The PDK used here is ASAP7 with modified .lib files: the timing, capacitance and power values were changed, while the .lef, .gds and wire RC files are unchanged. All results below are for the modified .lib, and differ from what the original PDK gives.

`src/rtl/emc_master_seq_pkg.sv`:
```
// Shared definitions for the EMC static-memory master sequencer:
// FSM state codes, state type and small elaboration-time helpers.
package emc_master_seq_pkg;

   typedef logic [2:0] emc_state_t;

   localparam emc_state_t ST_IDLE   = 3'd0;
   localparam emc_state_t ST_WSETUP = 3'd1;
   localparam emc_state_t ST_WPULSE = 3'd2;
   localparam emc_state_t ST_WHOLD  = 3'd3;
   localparam emc_state_t ST_RWAIT  = 3'd4;
   localparam emc_state_t ST_RPULSE = 3'd5;
   localparam emc_state_t ST_RGAP   = 3'd6;
   localparam emc_state_t ST_TURN   = 3'd7;

   // Ceiling log2 with a floor of 1 so a 1-beat configuration still has a length field.
   function automatic int emc_clog2(input int val);
      int r;
      r = 0;
      for (int i = 0; i < 31; i++) begin
         if ((32'd1 << i) < 32'(val)) begin
            r = i + 1;
         end
      end
      if (r < 1) begin
         r = 1;
      end
      return r;
   endfunction

   // Number of byte lanes on the data bus.
   function automatic int emc_lanes(input int dw);
      return dw / 8;
   endfunction

endpackage

```
`src/rtl/emc_master_seq_wait_cnt.sv`:
```
// 4-bit loadable down-counter timing one bus phase; zero marks the phase's last cycle.
module emc_master_seq_wait_cnt (
   input  logic       clk_i,
   input  logic       rst_i,
   input  logic       load,
   input  logic [3:0] load_val,
   output logic       zero
);

   logic [3:0] cnt_r;

   // Load a new phase length, otherwise count down and rest at zero.
   always_ff @(posedge clk_i) begin
      if (rst_i) begin
         cnt_r <= 4'd0;
      end else if (load) begin
         cnt_r <= load_val;
      end else if (cnt_r != 4'd0) begin
         cnt_r <= cnt_r - 4'd1;
      end else begin
         cnt_r <= cnt_r;
      end
   end

   assign zero = (cnt_r == 4'd0);

endmodule

```
`src/rtl/emc_master_seq.sv`:
```
// EMC static-memory bus master: turns valid/ready read/write commands with
// 1..MAXBEATS incrementing beats into registered CSN/OEN/WEN/BLSN/A/D timing.
module emc_master_seq
   import emc_master_seq_pkg::*;
#(
   parameter int AW       = 8,
   parameter int DW       = 16,
   parameter int WAITOEN  = 0,
   parameter int WAITRD   = 0,
   parameter int WAITWEN  = 0,
   parameter int WAITWR   = 0,
   parameter int MAXBEATS = 4,
   parameter int LW       = emc_clog2(MAXBEATS),
   parameter int NB       = emc_lanes(DW)
) (
   input  logic          clk_i,
   input  logic          rst_i,
   input  logic          cmd_valid_i,
   output logic          cmd_ready_o,
   input  logic          cmd_we_i,
   input  logic [AW-1:0] cmd_adr_i,
   input  logic [LW-1:0] cmd_len_i,
   input  logic [NB-1:0] cmd_be_i,
   input  logic [DW-1:0] wdat_i,
   input  logic          wdat_valid_i,
   output logic          wdat_ready_o,
   output logic [DW-1:0] rdat_o,
   output logic          rdat_valid_o,
   output logic          done_o,
   output logic [AW-1:0] A,
   output logic [DW-1:0] D_o,
   input  logic [DW-1:0] D_i,
   output logic          D_oe,
   output logic [NB-1:0] BLSN,
   output logic          CSN,
   output logic          WEN,
   output logic          OEN
);

   // Phase lengths as counter load values (counter value N gives N+1 cycles).
   localparam logic [3:0]    WEN_LD     = 4'(WAITWEN);
   localparam logic [3:0]    WR_LD      = 4'(WAITWR);
   localparam logic [3:0]    RD_LD      = 4'(WAITRD);
   localparam logic [3:0]    OEN_LD     = 4'((WAITOEN > 0) ? (WAITOEN - 1) : 0);
   localparam bit            SKIP_RWAIT = (WAITOEN == 0);
   localparam logic [AW-1:0] ADR_STEP   = AW'(NB);
   localparam logic [LW-1:0] MAX_LEN    = LW'(MAXBEATS - 1);

   emc_state_t    state_r;
   logic [LW-1:0] beats_r;
   logic          cnt_load_s;
   logic [3:0]    cnt_val_s;
   logic          cnt_zero_s;
   logic          accept_s;
   logic          wxfer_s;
   logic          last_beat_s;
   logic [LW-1:0] len_clamp_s;

   assign accept_s    = cmd_valid_i & cmd_ready_o;
   assign wxfer_s     = wdat_valid_i & wdat_ready_o;
   assign last_beat_s = (beats_r == {LW{1'b0}});
   assign len_clamp_s = (cmd_len_i > MAX_LEN) ? MAX_LEN : cmd_len_i;

   emc_master_seq_wait_cnt u_wait_cnt (
      .clk_i    (clk_i),
      .rst_i    (rst_i),
      .load     (cnt_load_s),
      .load_val (cnt_val_s),
      .zero     (cnt_zero_s)
   );

   // Select the wait-counter load for the phase being entered on this edge.
   always_comb begin
      cnt_load_s = 1'b0;
      cnt_val_s  = 4'd0;
      case (state_r)
         ST_IDLE: begin
            if (accept_s) begin
               cnt_load_s = 1'b1;
               if (cmd_we_i) begin
                  cnt_val_s = WEN_LD;
               end else if (SKIP_RWAIT) begin
                  cnt_val_s = RD_LD;
               end else begin
                  cnt_val_s = OEN_LD;
               end
            end else begin
               cnt_load_s = 1'b0;
            end
         end
         ST_WSETUP: begin
            if (cnt_zero_s) begin
               cnt_load_s = 1'b1;
               cnt_val_s  = WR_LD;
            end else begin
               cnt_load_s = 1'b0;
            end
         end
         ST_WHOLD: begin
            if (wxfer_s && !last_beat_s) begin
               cnt_load_s = 1'b1;
               cnt_val_s  = WEN_LD;
            end else begin
               cnt_load_s = 1'b0;
            end
         end
         ST_RWAIT: begin
            if (cnt_zero_s) begin
               cnt_load_s = 1'b1;
               cnt_val_s  = RD_LD;
            end else begin
               cnt_load_s = 1'b0;
            end
         end
         ST_RGAP: begin
            cnt_load_s = 1'b1;
            if (SKIP_RWAIT) begin
               cnt_val_s = RD_LD;
            end else begin
               cnt_val_s = OEN_LD;
            end
         end
         default: begin
            cnt_load_s = 1'b0;
         end
      endcase
   end

   // Sequencer FSM with all bus pins, handshakes and read capture registered.
   always_ff @(posedge clk_i) begin
      if (rst_i) begin
         state_r      <= ST_IDLE;
         beats_r      <= {LW{1'b0}};
         cmd_ready_o  <= 1'b0;
         wdat_ready_o <= 1'b0;
         rdat_o       <= {DW{1'b0}};
         rdat_valid_o <= 1'b0;
         done_o       <= 1'b0;
         A            <= {AW{1'b0}};
         D_o          <= {DW{1'b0}};
         D_oe         <= 1'b0;
         BLSN         <= {NB{1'b1}};
         CSN          <= 1'b1;
         WEN          <= 1'b1;
         OEN          <= 1'b1;
      end else begin
         rdat_valid_o <= 1'b0;
         done_o       <= 1'b0;
         wdat_ready_o <= 1'b0;
         case (state_r)
            ST_IDLE: begin
               if (accept_s) begin
                  cmd_ready_o <= 1'b0;
                  A           <= cmd_adr_i;
                  CSN         <= 1'b0;
                  beats_r     <= len_clamp_s;
                  if (cmd_we_i) begin
                     D_o     <= wdat_i;
                     D_oe    <= 1'b1;
                     BLSN    <= ~cmd_be_i;
                     state_r <= ST_WSETUP;
                  end else begin
                     BLSN <= {NB{1'b0}};
                     if (SKIP_RWAIT) begin
                        OEN     <= 1'b0;
                        state_r <= ST_RPULSE;
                     end else begin
                        state_r <= ST_RWAIT;
                     end
                  end
               end else begin
                  cmd_ready_o <= 1'b1;
               end
            end
            ST_WSETUP: begin
               if (cnt_zero_s) begin
                  WEN     <= 1'b0;
                  state_r <= ST_WPULSE;
               end
            end
            ST_WPULSE: begin
               if (cnt_zero_s) begin
                  WEN          <= 1'b1;
                  wdat_ready_o <= !last_beat_s;
                  state_r      <= ST_WHOLD;
               end
            end
            ST_WHOLD: begin
               if (last_beat_s) begin
                  CSN     <= 1'b1;
                  BLSN    <= {NB{1'b1}};
                  D_oe    <= 1'b0;
                  done_o  <= 1'b1;
                  state_r <= ST_TURN;
               end else if (wxfer_s) begin
                  A       <= A + ADR_STEP;
                  D_o     <= wdat_i;
                  beats_r <= beats_r - {{(LW-1){1'b0}}, 1'b1};
                  state_r <= ST_WSETUP;
               end else begin
                  // Next beat's data not yet offered: hold the bus and keep asking.
                  wdat_ready_o <= 1'b1;
               end
            end
            ST_RWAIT: begin
               if (cnt_zero_s) begin
                  OEN     <= 1'b0;
                  state_r <= ST_RPULSE;
               end
            end
            ST_RPULSE: begin
               if (cnt_zero_s) begin
                  OEN          <= 1'b1;
                  rdat_o       <= D_i;
                  rdat_valid_o <= 1'b1;
                  if (last_beat_s) begin
                     CSN     <= 1'b1;
                     BLSN    <= {NB{1'b1}};
                     done_o  <= 1'b1;
                     state_r <= ST_TURN;
                  end else begin
                     A       <= A + ADR_STEP;
                     beats_r <= beats_r - {{(LW-1){1'b0}}, 1'b1};
                     state_r <= ST_RGAP;
                  end
               end
            end
            ST_RGAP: begin
               if (SKIP_RWAIT) begin
                  OEN     <= 1'b0;
                  state_r <= ST_RPULSE;
               end else begin
                  state_r <= ST_RWAIT;
               end
            end
            ST_TURN: begin
               cmd_ready_o <= 1'b1;
               state_r     <= ST_IDLE;
            end
            default: begin
               cmd_ready_o <= 1'b0;
               CSN         <= 1'b1;
               WEN         <= 1'b1;
               OEN         <= 1'b1;
               BLSN        <= {NB{1'b1}};
               D_oe        <= 1'b0;
               state_r     <= ST_IDLE;
            end
         endcase
      end
   end

endmodule

```
`config.mk`:
```
export PLATFORM = asap7
export DESIGN_NAME = emc_master_seq
export DESIGN_NICKNAME = d
export VERILOG_FILES = /design/src/rtl/emc_master_seq_pkg.sv /design/src/rtl/emc_master_seq_wait_cnt.sv /design/src/rtl/emc_master_seq.sv
export SDC_FILE = /design/constraint.sdc
export NUM_CORES = 1
export LEC_CHECK = 0
export ABC_CLOCK_PERIOD_IN_PS = 500
export BC_NLDM_LIB_FILES = /design/modified/asap7sc7p5t_AO_RVT_FF_nldm_211120.lib /design/modified/asap7sc7p5t_INVBUF_RVT_FF_nldm_220122.lib /design/modified/asap7sc7p5t_OA_RVT_FF_nldm_211120.lib /design/modified/asap7sc7p5t_SIMPLE_RVT_FF_nldm_211120.lib /design/modified/asap7sc7p5t_SEQ_RVT_FF_nldm_220123.lib
export BUFFER_PORTS_ARGS = -buffer_cell BUFx3_ASAP7_75t_R
export CAP_MARGIN = 10
export CORE_UTILIZATION = 57
export CORNER = BC
export CTS_CLUSTER_SIZE = 8
export DETAILED_ROUTE_END_ITERATION = 12
export PLACE_DENSITY = 0.87
export SKIP_LAST_GASP = 1
export SLEW_MARGIN = 20
export SYNTH_ARGS = -nofsm -noshare
export SYNTH_HDL_FRONTEND = slang
export SYNTH_SLANG_ARGS = --single-unit
export TNS_END_PERCENT = 30
```
`constraint.sdc`:
```
# times in ps, capacitances in fF
create_clock -name clk_i -period 500 [get_ports clk_i]
set_clock_uncertainty 5 [all_clocks]
set_input_delay 50 -clock clk_i [delete_from_list [all_inputs] [get_ports clk_i]]
set_output_delay 50 -clock clk_i [all_outputs]
set_load 2 [all_outputs]
```
`asap7_excerpts/config.mk`:
```
# Some lines of asap7/config.mk
# A value set with ?= is a default, which the design's own settings replace.
export DONT_USE_CELLS          = *x1p*_ASAP7* *xp*_ASAP7*
export DONT_USE_CELLS          += SDF* ICG*
export IO_PLACER_H             ?= M4
export IO_PLACER_V             ?= M5
export MIN_ROUTING_LAYER       ?= M2
export MIN_CLK_ROUTING_LAYER   ?= M4
export MAX_ROUTING_LAYER       ?= M7
```
`asap7_excerpts/tech.lef`:
```
# Some lines of asap7/lef/asap7_tech_1x_201209.lef
LAYER M2
  TYPE ROUTING ;
  DIRECTION HORIZONTAL ;
  WIDTH 0.018 ;
  PITCH 0.045 0.036 ;
END M2
LAYER M3
  TYPE ROUTING ;
  DIRECTION VERTICAL ;
  PITCH 0.036 ;
  WIDTH 0.018 ;
END M3
LAYER M4
  TYPE ROUTING ;
  DIRECTION HORIZONTAL ;
  PITCH 0.048 ;
  WIDTH 0.024 ;
END M4
LAYER M5
  TYPE ROUTING ;
  DIRECTION VERTICAL ;
  PITCH 0.048 ;
  WIDTH 0.024 ;
END M5
LAYER M6
  TYPE ROUTING ;
  DIRECTION HORIZONTAL ;
  PITCH 0.064 ;
  WIDTH 0.032 ;
END M6
LAYER M7
  TYPE ROUTING ;
  DIRECTION VERTICAL ;
  PITCH 0.064 ;
  WIDTH 0.032 ;
  TYPE ROUTING ;
  DIRECTION VERTICAL ;
END M7
# Some lines of asap7/lef/asap7sc7p5t_28_R_1x_220121a.lef
SITE asap7sc7p5t
  CLASS CORE ;
  SIZE 0.054 BY 0.270 ;
END asap7sc7p5t
```
`asap7_excerpts/setRC.tcl`:
```
# Some lines of asap7/setRC.tcl
# kohm/um and fF/um, for estimates until the routed wires are extracted.
set_layer_rc -layer M2 -resistance 4.62311E-02 -capacitance 1.84542E-01
set_layer_rc -layer M3 -resistance 3.63251E-02 -capacitance 1.53955E-01
set_layer_rc -layer M4 -resistance 2.03083E-02 -capacitance 1.89434E-01
set_layer_rc -layer M5 -resistance 1.93005E-02 -capacitance 1.71593E-01
set_layer_rc -layer M6 -resistance 1.18619E-02 -capacitance 1.76146E-01
set_layer_rc -layer M7 -resistance 1.25311E-02 -capacitance 1.47030E-01
set_wire_rc -signal -resistance 3.23151E-02 -capacitance 1.73323E-01
set_wire_rc -clock -resistance 5.13971E-02 -capacitance 1.44549E-01
```
`asap7_excerpts/modified/cells.lib`:
```
/* modified .lib: these are not the original PDK's values */
/* An excerpt, not the whole library; the values are the modified ones that the flow read. Cells:
   for some kinds of gate, the type with the most instances after synthesis (run 1). Some cells of
   the worst setup path after layout (run 1) are included. Delay tables are given for some arcs of
   that path, cut to the rows and columns near its slews and loads. Of an arc's conditions, only
   those that set its delay on the path are kept. The other tables are samples, cut to their first
   index points. All files have the units and conditions of the first. Other cells, attributes and
   tables are omitted. */
/* /design/modified/asap7sc7p5t_AO_RVT_FF_nldm_211120.lib (modified) */
library (asap7sc7p5t_AO_RVT_FF_nldm_211120) {
  delay_model : table_lookup;
  capacitive_load_unit (1,ff);
  leakage_power_unit : "1pW";
  time_unit : "1ps";
  voltage_unit : "1V";
  input_threshold_pct_fall : 50;
  input_threshold_pct_rise : 50;
  nom_voltage : 0.77;
  output_threshold_pct_fall : 50;
  output_threshold_pct_rise : 50;
  slew_lower_threshold_pct_fall : 10;
  slew_lower_threshold_pct_rise : 10;
  slew_upper_threshold_pct_fall : 90;
  slew_upper_threshold_pct_rise : 90;
  lu_table_template (delay_template_7x7_x1) {
    variable_1 : input_net_transition;
    variable_2 : total_output_net_capacitance;
  }
  power_lut_template (power_template_7x7_x1) {
    variable_1 : input_transition_time;
    variable_2 : total_output_net_capacitance;
  }
  cell (AO21x1_ASAP7_75t_R) {
    area : 0.08748;
    leakage_power () {
      value : 229.642;
    }
    pin (Y) {
      direction : output;
      function : "(A1 * A2) + (B)";
      internal_power () {
        related_pin : "B";
        when : "(!A1 * !A2)";
        rise_power (power_template_7x7_x1) {
          index_1 ("5, 10, 20");
          index_2 ("0.72, 1.44, 2.88");
          values ( \
            "0.134528, 0.140857, 0.146345", \
            "0.128069, 0.133276, 0.138957", \
            "0.124286, 0.129007, 0.135006" \
          );
        }
      }
    }
    pin (A1) {
      direction : input;
      capacitance : 0.675809;
    }
    pin (A2) {
      direction : input;
      capacitance : 0.691249;
    }
    pin (B) {
      direction : input;
      capacitance : 0.691565;
    }
  }
  cell (AO221x1_ASAP7_75t_R) {
    area : 0.1458;
    pin (Y) {
      direction : output;
      function : "(A1 * A2) + (B1 * B2) + (C)";
      timing () {
        related_pin : "B2";
        timing_sense : positive_unate;
        timing_type : combinational;
        when : "(A1 * !A2 * B1 * !C)";
        cell_fall (delay_template_7x7_x1) {
          index_1 ("10, 20");
          index_2 ("11.52, 23.04");
          values ( \
            "65.7905, 101.888", \
            "69.7418, 105.842" \
          );
        }
      }
    }
    pin (A1) {
      direction : input;
      capacitance : 0.571594;
    }
    pin (A2) {
      direction : input;
      capacitance : 0.534331;
    }
    pin (B1) {
      direction : input;
      capacitance : 0.621774;
    }
    pin (B2) {
      direction : input;
      capacitance : 0.585969;
    }
    pin (C) {
      direction : input;
      capacitance : 0.582509;
    }
  }
}
/* /design/modified/asap7sc7p5t_INVBUF_RVT_FF_nldm_220122.lib (modified) */
library (asap7sc7p5t_INVBUF_RVT_FF_nldm_211120) {
  lu_table_template (delay_template_7x7_x1) {
    variable_1 : input_net_transition;
    variable_2 : total_output_net_capacitance;
  }
  cell (BUFx2_ASAP7_75t_R) {
    area : 0.0729;
    leakage_power () {
      value : 123.51;
    }
    pin (Y) {
      direction : output;
      function : "A";
    }
    pin (A) {
      direction : input;
      capacitance : 0.82517;
    }
  }
  cell (BUFx6f_ASAP7_75t_R) {
    area : 0.1458;
    pin (Y) {
      direction : output;
      function : "A";
      timing () {
        related_pin : "A";
        timing_sense : positive_unate;
        timing_type : combinational;
        cell_fall (delay_template_7x7_x1) {
          index_1 ("80, 160");
          index_2 ("11.52, 23.04");
          values ( \
            "40.6188, 47.1305", \
            "52.2077, 58.9957" \
          );
        }
      }
    }
    pin (A) {
      direction : input;
      capacitance : 1.90642;
    }
  }
  cell (INVx1_ASAP7_75t_R) {
    area : 0.04374;
    leakage_power () {
      value : 57.7307;
    }
    pin (Y) {
      direction : output;
      function : "!A";
      timing () {
        related_pin : "A";
        timing_sense : negative_unate;
        timing_type : combinational;
        cell_fall (delay_template_7x7_x1) {
          index_1 ("40, 80, 160");
          index_2 ("1.44, 2.88, 5.76");
          values ( \
            "11.8452, 17.0118, 24.7974", \
            "15.0377, 21.8591, 32.4205", \
            "18.7505, 27.9032, 41.7178" \
          );
        }
      }
    }
    pin (A) {
      direction : input;
      capacitance : 0.834134;
    }
  }
}
/* /design/modified/asap7sc7p5t_OA_RVT_FF_nldm_211120.lib (modified) */
library (asap7sc7p5t_OA_RVT_FF_nldm_211120) {
  lu_table_template (delay_template_7x7_x1) {
    variable_1 : input_net_transition;
    variable_2 : total_output_net_capacitance;
  }
  power_lut_template (power_template_7x7_x1) {
    variable_1 : input_transition_time;
    variable_2 : total_output_net_capacitance;
  }
  cell (OA211x2_ASAP7_75t_R) {
    area : 0.11664;
    leakage_power () {
      value : 257.096;
    }
    pin (Y) {
      direction : output;
      function : "(A1 * B * C) + (A2 * B * C)";
      timing () {
        related_pin : "B";
        timing_sense : positive_unate;
        timing_type : combinational;
        when : "(A1 * !A2 * C)";
        cell_rise (delay_template_7x7_x1) {
          index_1 ("5, 10, 20, 40");
          index_2 ("1.44, 2.88");
          values ( \
            "21.5841, 24.6877", \
            "22.6851, 25.7877", \
            "24.991, 28.0941", \
            "28.5989, 31.7286" \
          );
        }
      }
      internal_power () {
        related_pin : "C";
        when : "(!A1 * A2 * B)";
        rise_power (power_template_7x7_x1) {
          index_1 ("5, 10");
          index_2 ("1.44, 2.88, 5.76");
          values ( \
            "0.176566, 0.181182, 0.188286", \
            "0.174928, 0.179388, 0.186554" \
          );
        }
      }
    }
    pin (A1) {
      direction : input;
      capacitance : 0.530343;
    }
    pin (A2) {
      direction : input;
      capacitance : 0.559011;
    }
    pin (B) {
      direction : input;
      capacitance : 0.428277;
    }
    pin (C) {
      direction : input;
      capacitance : 0.438316;
    }
  }
}
/* /design/modified/asap7sc7p5t_SIMPLE_RVT_FF_nldm_211120.lib (modified) */
library (asap7sc7p5t_SIMPLE_RVT_FF_nldm_250407) {
  lu_table_template (delay_template_7x7) {
    variable_1 : input_net_transition;
    variable_2 : total_output_net_capacitance;
  }
  cell (AND3x1_ASAP7_75t_R) {
    area : 0.08748;
    cell_leakage_power : 93.4993;
    leakage_power () {
      value : 93.4993;
    }
    pin (Y) {
      direction : output;
      function : "(A * B * C)";
      timing () {
        related_pin : "C";
        timing_sense : positive_unate;
        timing_type : combinational;
        cell_fall (delay_template_7x7) {
          index_1 ("40, 80");
          index_2 ("0.72, 1.44, 2.88");
          values ( \
            "25.8117, 28.4628, 33.1444", \
            "32.9312, 35.7472, 40.5355" \
          );
        }
      }
    }
    pin (A) {
      direction : input;
      capacitance : 0.725187;
    }
    pin (B) {
      direction : input;
      capacitance : 0.679816;
    }
    pin (C) {
      direction : input;
      capacitance : 0.716413;
    }
  }
  cell (NAND2x1_ASAP7_75t_R) {
    area : 0.08748;
    cell_leakage_power : 125.599;
    leakage_power () {
      value : 125.599;
    }
    pin (Y) {
      direction : output;
      function : "(!A) + (!B)";
      timing () {
        related_pin : "B";
        timing_sense : negative_unate;
        timing_type : combinational;
        cell_rise (delay_template_7x7) {
          index_1 ("20, 40, 80");
          index_2 ("0.72, 1.44, 2.88");
          values ( \
            "11.4527, 14.6376, 19.6819", \
            "15.1959, 19.3686, 25.9907", \
            "20.8045, 26.2989, 34.98" \
          );
        }
      }
    }
    pin (A) {
      direction : input;
      capacitance : 1.34872;
    }
    pin (B) {
      direction : input;
      capacitance : 1.35069;
    }
  }
  cell (NOR2x1_ASAP7_75t_R) {
    area : 0.08748;
    cell_leakage_power : 100.92;
    leakage_power () {
      value : 100.92;
    }
    pin (Y) {
      direction : output;
      function : "(!A * !B)";
      timing () {
        related_pin : "A";
        timing_sense : negative_unate;
        timing_type : combinational;
        cell_rise (delay_template_7x7) {
          index_1 ("5, 10, 20");
          index_2 ("0.72, 1.44, 2.88");
          values ( \
            "6.58985, 8.42458, 12.0131", \
            "7.77353, 9.66682, 13.2732", \
            "9.29849, 11.5558, 15.5631" \
          );
        }
      }
    }
    pin (A) {
      direction : input;
      capacitance : 1.31822;
    }
    pin (B) {
      direction : input;
      capacitance : 1.33607;
    }
  }
  cell (OR3x1_ASAP7_75t_R) {
    area : 0.08748;
    cell_leakage_power : 193.666;
    leakage_power () {
      value : 193.666;
    }
    pin (Y) {
      direction : output;
      function : "(A) + (B) + (C)";
      timing () {
        related_pin : "A";
        timing_sense : positive_unate;
        timing_type : combinational;
        cell_rise (delay_template_7x7) {
          index_1 ("5, 10");
          index_2 ("0.72, 1.44, 2.88");
          values ( \
            "8.68741, 10.4975, 13.8902", \
            "9.91121, 11.7236, 15.1229" \
          );
        }
      }
    }
    pin (A) {
      direction : input;
      capacitance : 0.810582;
    }
    pin (B) {
      direction : input;
      capacitance : 0.760352;
    }
    pin (C) {
      direction : input;
      capacitance : 0.801372;
    }
  }
  cell (XNOR2x2_ASAP7_75t_R) {
    area : 0.16038;
    cell_leakage_power : 342.69;
    leakage_power () {
      value : 342.69;
    }
    pin (Y) {
      direction : output;
      function : "(A * B) + (!A * !B)";
      timing () {
        related_pin : "A";
        timing_sense : non_unate;
        timing_type : combinational;
        cell_rise (delay_template_7x7) {
          index_1 ("5, 10, 20");
          index_2 ("1.44, 2.88, 5.76");
          values ( \
            "28.8221, 31.9738, 37.6322", \
            "30.4281, 33.5873, 39.24", \
            "33.2389, 36.3941, 42.0614" \
          );
        }
      }
    }
    pin (A) {
      direction : input;
      capacitance : 1.47185;
    }
    pin (B) {
      direction : input;
      capacitance : 1.3795;
    }
  }
}
/* /design/modified/asap7sc7p5t_SEQ_RVT_FF_nldm_220123.lib (modified) */
library (asap7sc7p5t_SEQ_RVT_FF_nldm_220123) {
  lu_table_template (delay_template_7x7) {
    variable_1 : input_net_transition;
    variable_2 : total_output_net_capacitance;
  }
  power_lut_template (passive_power_template_7x1) {
    variable_1 : input_transition_time;
  }
  cell (DFFHQNx1_ASAP7_75t_R) {
    area : 0.2916;
    leakage_power () {
      value : 209.47;
    }
    pin (QN) {
      direction : output;
      function : "IQN";
      timing () {
        related_pin : "CLK";
        timing_sense : non_unate;
        timing_type : rising_edge;
        cell_rise (delay_template_7x7) {
          index_1 ("10, 20, 40, 80");
          index_2 ("5.76, 11.52, 23.04, 46.08");
          values ( \
            "63.8512, 83.0168, 119.491, 191.836", \
            "66.9466, 86.095, 122.58, 194.936", \
            "71.3972, 90.5454, 127.036, 199.38", \
            "77.1887, 96.3246, 132.829, 205.172" \
          );
        }
      }
    }
    pin (CLK) {
      direction : input;
      capacitance : 0.52201;
      internal_power () {
        when : "(!D * !QN)";
        fall_power (passive_power_template_7x1) {
          index_1 ("5, 10");
          values ( \
            "0.627747, 0.62268" \
          );
        }
      }
    }
    pin (D) {
      direction : input;
      capacitance : 0.62135;
    }
    ff (IQN,IQNN) {
      clocked_on : "CLK";
      next_state : "!D";
    }
  }
}
```
The following results are with the modified .lib, not the original.
* The excerpt's cells in the synthesized netlist (run 1) *
instances and area
  cell              count  area (um^2)
  INVx1             65     2.843
  DFFHQNx1          59     17.204
  OA211x2           41     4.782
  AO21x1            33     2.887
  NAND2x1           27     2.362
  AND3x1            16     1.400
  BUFx2             16     1.166
  NOR2x1            10     0.875
  OR3x1             8      0.700
  BUFx6f            4      0.583
  XNOR2x2           2      0.321
  AO221x1           1      0.146
  other types (26)  69     8.879
  total             351    44.148

* Slew, load and delay along the final worst setup path (run 1) *
With extracted wires. A load is pins plus wire; the timer also models wire resistance, so a delay can differ from the table's value at that load.

launch
  path type = reg2reg
  clock arrival at the launching flip-flop = 63.9 ps

arcs
  cell      pins       transitions   wire delay to the input (ps)  input slew (ps)  load capacitance (fF)  arc delay (ps)
  DFFHQNx1  CLK -> QN  rise -> rise  0.0                           30.4             19.35                  112.4
  INVx1     A -> Y     rise -> fall  1.3                           150.0            4.41                   34.0
  AND3x1    C -> Y     fall -> fall  0.5                           48.9             1.89                   31.5
  AO221x1   B2 -> Y    fall -> fall  0.1                           18.5             16.80                  83.8
  BUFx6f    A -> Y     fall -> fall  2.6                           124.8            19.01                  50.6
  NAND2x1   B -> Y     fall -> rise  2.8                           31.3             0.64                   13.1
  OA211x2   B -> Y     rise -> rise  0.1                           15.7             0.74                   22.5

at the end point
  arrival time = 419.4 ps
  required time = 548.4 ps
  path slack = 129.1 ps

The following results are with the modified .lib, not the original.
==> results of run 1 <==
==> report_power, final <==
| group | leakage, nW | total (W) | internal, W | switching, W |
|---|---|---|---|---|
| sequential | 13.2 | 0.000287 | 0.000228 | 0.0000592 |
| clock | 1.24 | 0.000106 | 0.0000346 | 0.0000716 |
| combinational | 49.7 | 0.000418 | 0.000190 | 0.000228 |
==> critical path, stage by stage, from the launching register on <==
cell and delay, ps:
DFFHQNx1 112, INVx1 34, AND3x1 32, AO221x1 84, BUFx6f 51, NAND2x1 13, OA211x2 22
==> logic make-up after synthesis <==
family                    after synthesis  share of synthesized area
xor gates and xnor gates                4                    0.01486
DFF                                    59                     0.3897
and+or+nand+nor                        89                     0.1942
buffers and inverters                  92                     0.1186
AOI/OAI and AO/OA                     107                     0.2827
==> metal layers <==
metal	wire length, µm	track usage
M2	338	0.2233
M3	467	0.1966
M4	124	0.03316
M5	56	0.04037
M6	0	0
M7	0	0
==> cells in the mapped netlist, drive strengths merged, types with 5 or more instances <==
library cell,instances
OA21,6
OA211,41
DFFHQN,59
AO21,33
NOR2,10
AND2,8
INV,66
AOI21,5
AOI211,7
AND3,16
NAND2,29
NAND3,5
BUF,26
OR3,10
==> final cells by class <==
cell class | instances | area share
multi-input cells | 200 | 0.3860
flip-flops and latches | 59 | 0.3059
repair buffers | 134 | 0.2009
inverters | 66 | 0.05158
well taps | 64 | 0.03318
clock buffers | 13 | 0.01996
clock inverters | 2 | 0.002592
==> sequential cells by signal, summed over array words and instances, names as in the netlist <==
name and cells:
rdat_valid_o 1, D_oe 1, WEN 1, D_o 16, A 8, CSN 1
wdat_ready_o 1, BLSN 2, beats_r 2, rdat_o 16, done_o 1, OEN 1
state_r 3, u_wait_cnt.cnt_r 4, cmd_ready_o 1
==> path summary, 6_finish.rpt <==
check | start | end | slack [ps]
max | state_r[1]$_SDFFE_PP0P_ | D_o[11]$_SDFFE_PP0P_ | 129
min | rst_i | state_r[0]$_SDFFE_PP0P_ | 9
max reg2reg | state_r[1]$_SDFFE_PP0P_ | D_o[11]$_SDFFE_PP0P_ | 129
min reg2reg | u_wait_cnt.cnt_r[3]$_SDFFE_PP0P_ | u_wait_cnt.cnt_r[3]$_SDFFE_PP0P_ | 45
==> metrics by stage <==
| stage | util | total power [W] | instances | instance area (µm²) |
|---|---|---|---|---|
| after floorplan | - | 0.0006257 | 351 | 44.15 |
| after global placement | 0.6956 | 0.0006959 | 490 | 52.58 |
| after detailed placement | 0.6956 | 0.0007030 | 490 | 52.58 |
| after CTS | 0.7297 | 0.0008059 | 523 | 55.16 |
| after global routing | 0.7442 | 0.0008359 | 538 | 56.25 |
| final | 0.7442 | 0.0008113 | 538 | 56.25 |
==> layout by cell type (no fill, tap or decap), types with 3 or more instances in the layout <==
cell / netlist / final
OA211x2: 41 / 41
OR4x1: 4 / 4
AOI21x1: 5 / 5
BUFx4f: 2 / 3
OR3x1: 8 / 8
AO32x1: 4 / 4
NAND2x1: 27 / 27
OA221x2: 3 / 3
AND3x1: 16 / 16
OA21x2: 6 / 6
AOI211x1: 7 / 7
INVx1: 65 / 65
AND2x2: 8 / 8
BUFx3: 4 / 100
DFFHQNx1: 59 / 59
AO21x1: 33 / 33
BUFx2: 16 / 42
NOR2x1: 10 / 10
NAND3x1: 5 / 5
==> run_results.csv, run 1 <==
group,metric,value,unit
placement,place.gp.congestion,0.5243,
drt,wl_per_cell,1.833,µm
placement,pre_cts_ws,135.2,ps
sta,fmax,2696,MHz
clock_tree,clkTransAtPathRegs,30,ps
clock_tree,cts_tree,"built",
critical_path,crit_required,548,ps
logic_synthesis,syn-instance-count,351,
critical_path,crit_path_start_kind,"register",
die,dieArea,116.6,µm²
die,die_y,10.80,µm
sta,grt_setup_unrepaired,"no",
run,cap_violations,0,
clock_tree,cts_root_buffer,"BUFx2",
final_layout,fillers,331,
die,ios,99,
clock_tree,cts_sinks,59,
critical_path,critPathCaptureType,"register",
critical_path,path_max_fanout,18,
drt,first_pass_iters,4,
grt,first_global_vias,3417,
power,vdd_drop_max,4051,µV
logic_synthesis,synth_area_leaders,"DFFHQNx1, OA211x2, AO21x1",
sta,fin_hold_ws,9.401,ps
die,start_util,0.5841,
hold_path,hold_class,"input pin to register",
final_layout,register_area,17.20,µm²
drt,drt_wl_total,986,µm
grt,grt_pass1_wl,1500,µm
critical_path,worstSetupPathType,"register to register",
sta,period_share,0.7419,
clock_tree,clkLatencyLatePin,64,ps
logic_synthesis,yosysSeqAreaShare,0.3897,
placement,dp_hpwl,700.6,µm
logic_synthesis,synth_nets,400,
drt,drc,0,
placement,port_buffers,98,
die,fp.dieW,10.80,µm
sta,finalHoldViolations,0,
drt,vias_per_cell,6.801,
sta,fin_ws,129.1,ps
logic_synthesis,syn_area,44.15,µm²
logic_synthesis,ys_seq_elements,59,
final_layout,multi_input_area,21.71,µm²
sta,worstMarginPinSlew,195.1,ps
sta,slew_violations,0,
die,core,75.58,µm²
clock_tree,postCtsSetupBuffers,0,
final_layout,layout.nets,519,
clock_tree,cts_max_level,3,
logic_synthesis,yosys.area.top_type,"DFFHQNx1",
grt,overflow,0,
clock_tree,hold_buffers,18,
critical_path,cp_data_arrival_time,419,ps
final_layout,drive_above_1_share,0.4578,
grt,grt_max_degree,48,
sta,setup_tns,0,ps
power,powerDensity,14420,nW/µm²
logic_synthesis,avgSynthCellArea,0.1258,µm²
final_layout,diodes,0,
clock_tree,cts_resized,0,
final_layout,area_growth,27.41,%
sta,maxSlewHeadroom,0.3902,
clock_tree,cts_buffers,9,
clock_tree,clockBufferDepth,2,
drt,drt_iter0_drc,136,
sta,min_period,370.9,ps
logic_synthesis,yosysWarningCount,1,
outcome,status,"completed",
logic_synthesis,synthArstFlopShare,0,
grt,track_usage,0.1007,
logic_synthesis,synth_ff_type,"DFFHQNx1",
sta,setup_viol_count_final,0,
power,p_leak,64.14,nW
hold_path,whs_path_depth,2,
logic_synthesis,synth_top_area_frac,0.3897,
drt,drt.antenna.violating_nets,0,
critical_path,r2r_cells,6,
logic_synthesis,yosysUniqueCellTypes,38,
drt,vias,3659,
die,std_cell_rows,32,
No activity file was read; power rests on OpenSTA's default activity.
==> run 2, diff against run 1 <==
Settings changed: ABC_CLOCK_PERIOD_IN_PS 500 to 317, CORE_UTILIZATION 57 to 48, PLACE_DENSITY 0.87 to 0.78.
Clock period 500 ps to 317 ps, I/O delays scaled along.
The following results are with the modified .lib, not the original.
==> run 2 against run 1 <==
Against the previous run: final cell count rose by 11%; clock-buffer cell count rose by 1; non-clock buffer count rose by 52; fmax rose by 22%; largest power group unchanged.
==> run_results.csv, run 2 (synthesized netlist as in run 1, its figures left out) <==
group,metric,value,unit
clock_tree,cts_sinks,59,
critical_path,slowest_stage,"DFFHQNx1",
power,p_int,0.0007305,W
sta,maxSlewHeadroom,0.7137,
clock_tree,clockBufferDepth,2,
power,clockPowerShare,0.132,
drt,route.m4.wl,90,µm
drt,drt_iter0_drc,124,
power,powerDensity,21570,nW/µm²
die,ios,99,
critical_path,worstSetupPathType,"register to register",
final_layout,diodes,0,
sta,setup_tns,0,ps
hold_path,whs_path_depth,3,
final_layout,final_common_cell,"BUFx3",
drt,vias_per_cell,6.365,
grt,first_global_vias,3704,
critical_path,r2r_cells,6,
hold_path,min-delay-start,"cmd_adr_i[2]",
final_layout,drive_above_1_share,0.5142,
drt,wirelength_m2,386,µm
final_layout,top_regs,"D_o: 16 flops, rdat_o: 16 flops, A: 8 flops",
drt,drt.antenna.violating_nets,0,
clock_tree,cts_buffers,9,
sta,worstMarginPinSlew,91.60,ps
power,power_switching,0.0005743,W
sta,slew_violations,0,
final_layout,layout_common_cells,"BUFx3, BUFx2, INVx1",
critical_path,cpPeakStageDelay,82,ps
placement,dp_hpwl,693,µm
clock_tree,cts_tree,"built",
clock_tree,cts_root_buffer,"BUFx2",
run,cap_violations,0,
drt,vias,3800,
drt,drt_wl_total,1027,µm
power,power,0.001305,W
final_layout,fillers,446,
grt,grt_max_degree,33,
placement,port_buffers,98,
grt,overflow,0,
drt,drc,0,
sta,fmax,3281,MHz
sta,finalHoldViolations,0,
die,core,90.32,µm²
critical_path,r2r_end,"A[5]$_SDFFE_PP0P_",
clock_tree,clkTransAtPathRegs,31,ps
drt,first_pass_iters,4,
drt,wl_per_cell,1.720,µm
critical_path,cp_data_arrival_time,354,ps
power,swShare,0.4401,
critical_path,crit_required,366,ps
die,die_y,11.59,µm
hold_path,hold_class,"input pin to register",
die,dieArea,134.3,µm²
sta,min_period,304.8,ps
die,start_util,0.4888,
drt,top_layer,"M5",
critical_path,r2r_slack,12,ps
critical_path,critPathCaptureType,"register",
final_layout,layout.nets,571,
sta,grt_setup_unrepaired,"no",
clock_tree,postCtsSetupBuffers,0,
die,std_cell_rows,35,
outcome,status,"completed",
placement,place.gp.congestion,0.5256,
drt,m3_length,498,µm
critical_path,cp_cell_sequence,"XNOR2x1, OR3x1, OA211x2, AND2x2, AOI211x1, BUFx2",
sta,period_share,0.9614,
power,p_leak,68.48,nW
hold_path,worstHoldEndpoint,"A[2]$_SDFFE_PP0P_",
grt,track_usage,0.09538,
critical_path,crit_path_start_kind,"register",
clock_tree,cts_max_level,3,
clock_tree,clkLatencyLatePin,64,ps
grt,grt_pass1_wl,1687,µm
critical_path,r2r-start,"state_r[1]$_SDFFE_PP0P_",
power,vdd_drop_max,5952,µV
power,pwr-share-seq,0.336,
die,fp.dieW,11.59,µm
power,power_frac_comb,0.533,
final_layout,area_growth,37.02,%
critical_path,path_max_fanout,11,
sta,setup_viol_count_final,0,
==> run 2: changes by cell type in the layout (fill, tap and decap cells not counted), sizes merged <==
cell | previous run | this run
BUF | 147 | 200
==> run 2: per-stage QoR <==
step / utilization / setup WS (ps) / area (µm²) / cells / hold slack (ps)
after floorplan: - / 55.34 / 44.15 / 351 / 37.71
after global placement: 0.5934 / 25.83 / 53.60 / 505 / 42.99
after detailed placement: 0.5934 / 23.46 / 53.60 / 505 / 44.42
after CTS: 0.6672 / 11.33 / 60.26 / 594 / 0.7365
after global routing: 0.6697 / 5.817 / 60.49 / 597 / 0.01469
final: 0.6697 / 12.23 / 60.49 / 597 / 3.235
==> run 2: timing repair <==
item / in CTS / in global routing
setup endpoints to repair: 0 / 1
endpoints found under the hold margin: 44 / 3
resized for setup: 0 / 1
hold buffers: 73 / 3
==> run 2: metal layers <==
layer	up-vias	GRT usage
M7	-	0
M6	0	0
M5	0	0.03695
M4	66	0.02646
M3	250	0.1923
M2	1950	0.2097
M1	1534	-
==> run 2: cell type report <==
class                   count  area, µm²  area share
multi-input cells         200      21.71      0.3589
flip-flops and latches     59      17.22      0.2846
repair buffers            186      15.28      0.2526
inverters                  66      2.901     0.04796
well taps                  70      2.041     0.03374
clock buffers              14      1.196     0.01976
clock inverters             2     0.1458    0.002410
==> run 2: how the worst max path moves through the flow <==
| stage | slack [ps] | from | to | depth (start not counted) |
|---|---|---|---|---|
| final | 12 | state_r[1]$_SDFFE_PP0P_ | A[5]$_SDFFE_PP0P_ | 6 |
| after global routing | 6 | state_r[1]$_SDFFE_PP0P_ | A[5]$_SDFFE_PP0P_ | 6 |
| after CTS | 11 | state_r[2]$_SDFFE_PP0P_ | A[5]$_SDFFE_PP0P_ | 6 |
| after detailed placement | 23 | state_r[2]$_SDFFE_PP0P_ | A[2]$_SDFFE_PP0P_ | 5 |
| after global placement | 26 | state_r[2]$_SDFFE_PP0P_ | A[4]$_SDFFE_PP0P_ | 5 |
| after floorplan | 55 | u_wait_cnt.cnt_r[2]$_SDFFE_PP0P_ | A[1]$_SDFFE_PP0P_ | 7 |
==> run 2: worst max-delay path, delay by kind of cell (launching register included) <==
family / cells / cell delay [ps]
AND/OR/NAND/NOR: 2 / 64
flip-flops: 1 / 82
XOR/XNOR: 1 / 48
AO/OA/AOI/OAI: 2 / 68
buffers and inverters: 1 / 24
==> run 2: power groups by stage <==
stage	Clock [W]	Sequential [W]	Combinational [W]
2_1_floorplan	0	0.000425	0.000562
3_3_place_gp	0	0.000446	0.000664
3_5_place_dp	0	0.000447	0.000669
4_1_cts	0.000173	0.000437	0.000691
5_1_grt	0.000184	0.000443	0.000724
6_report	0.000172	0.000438	0.000695
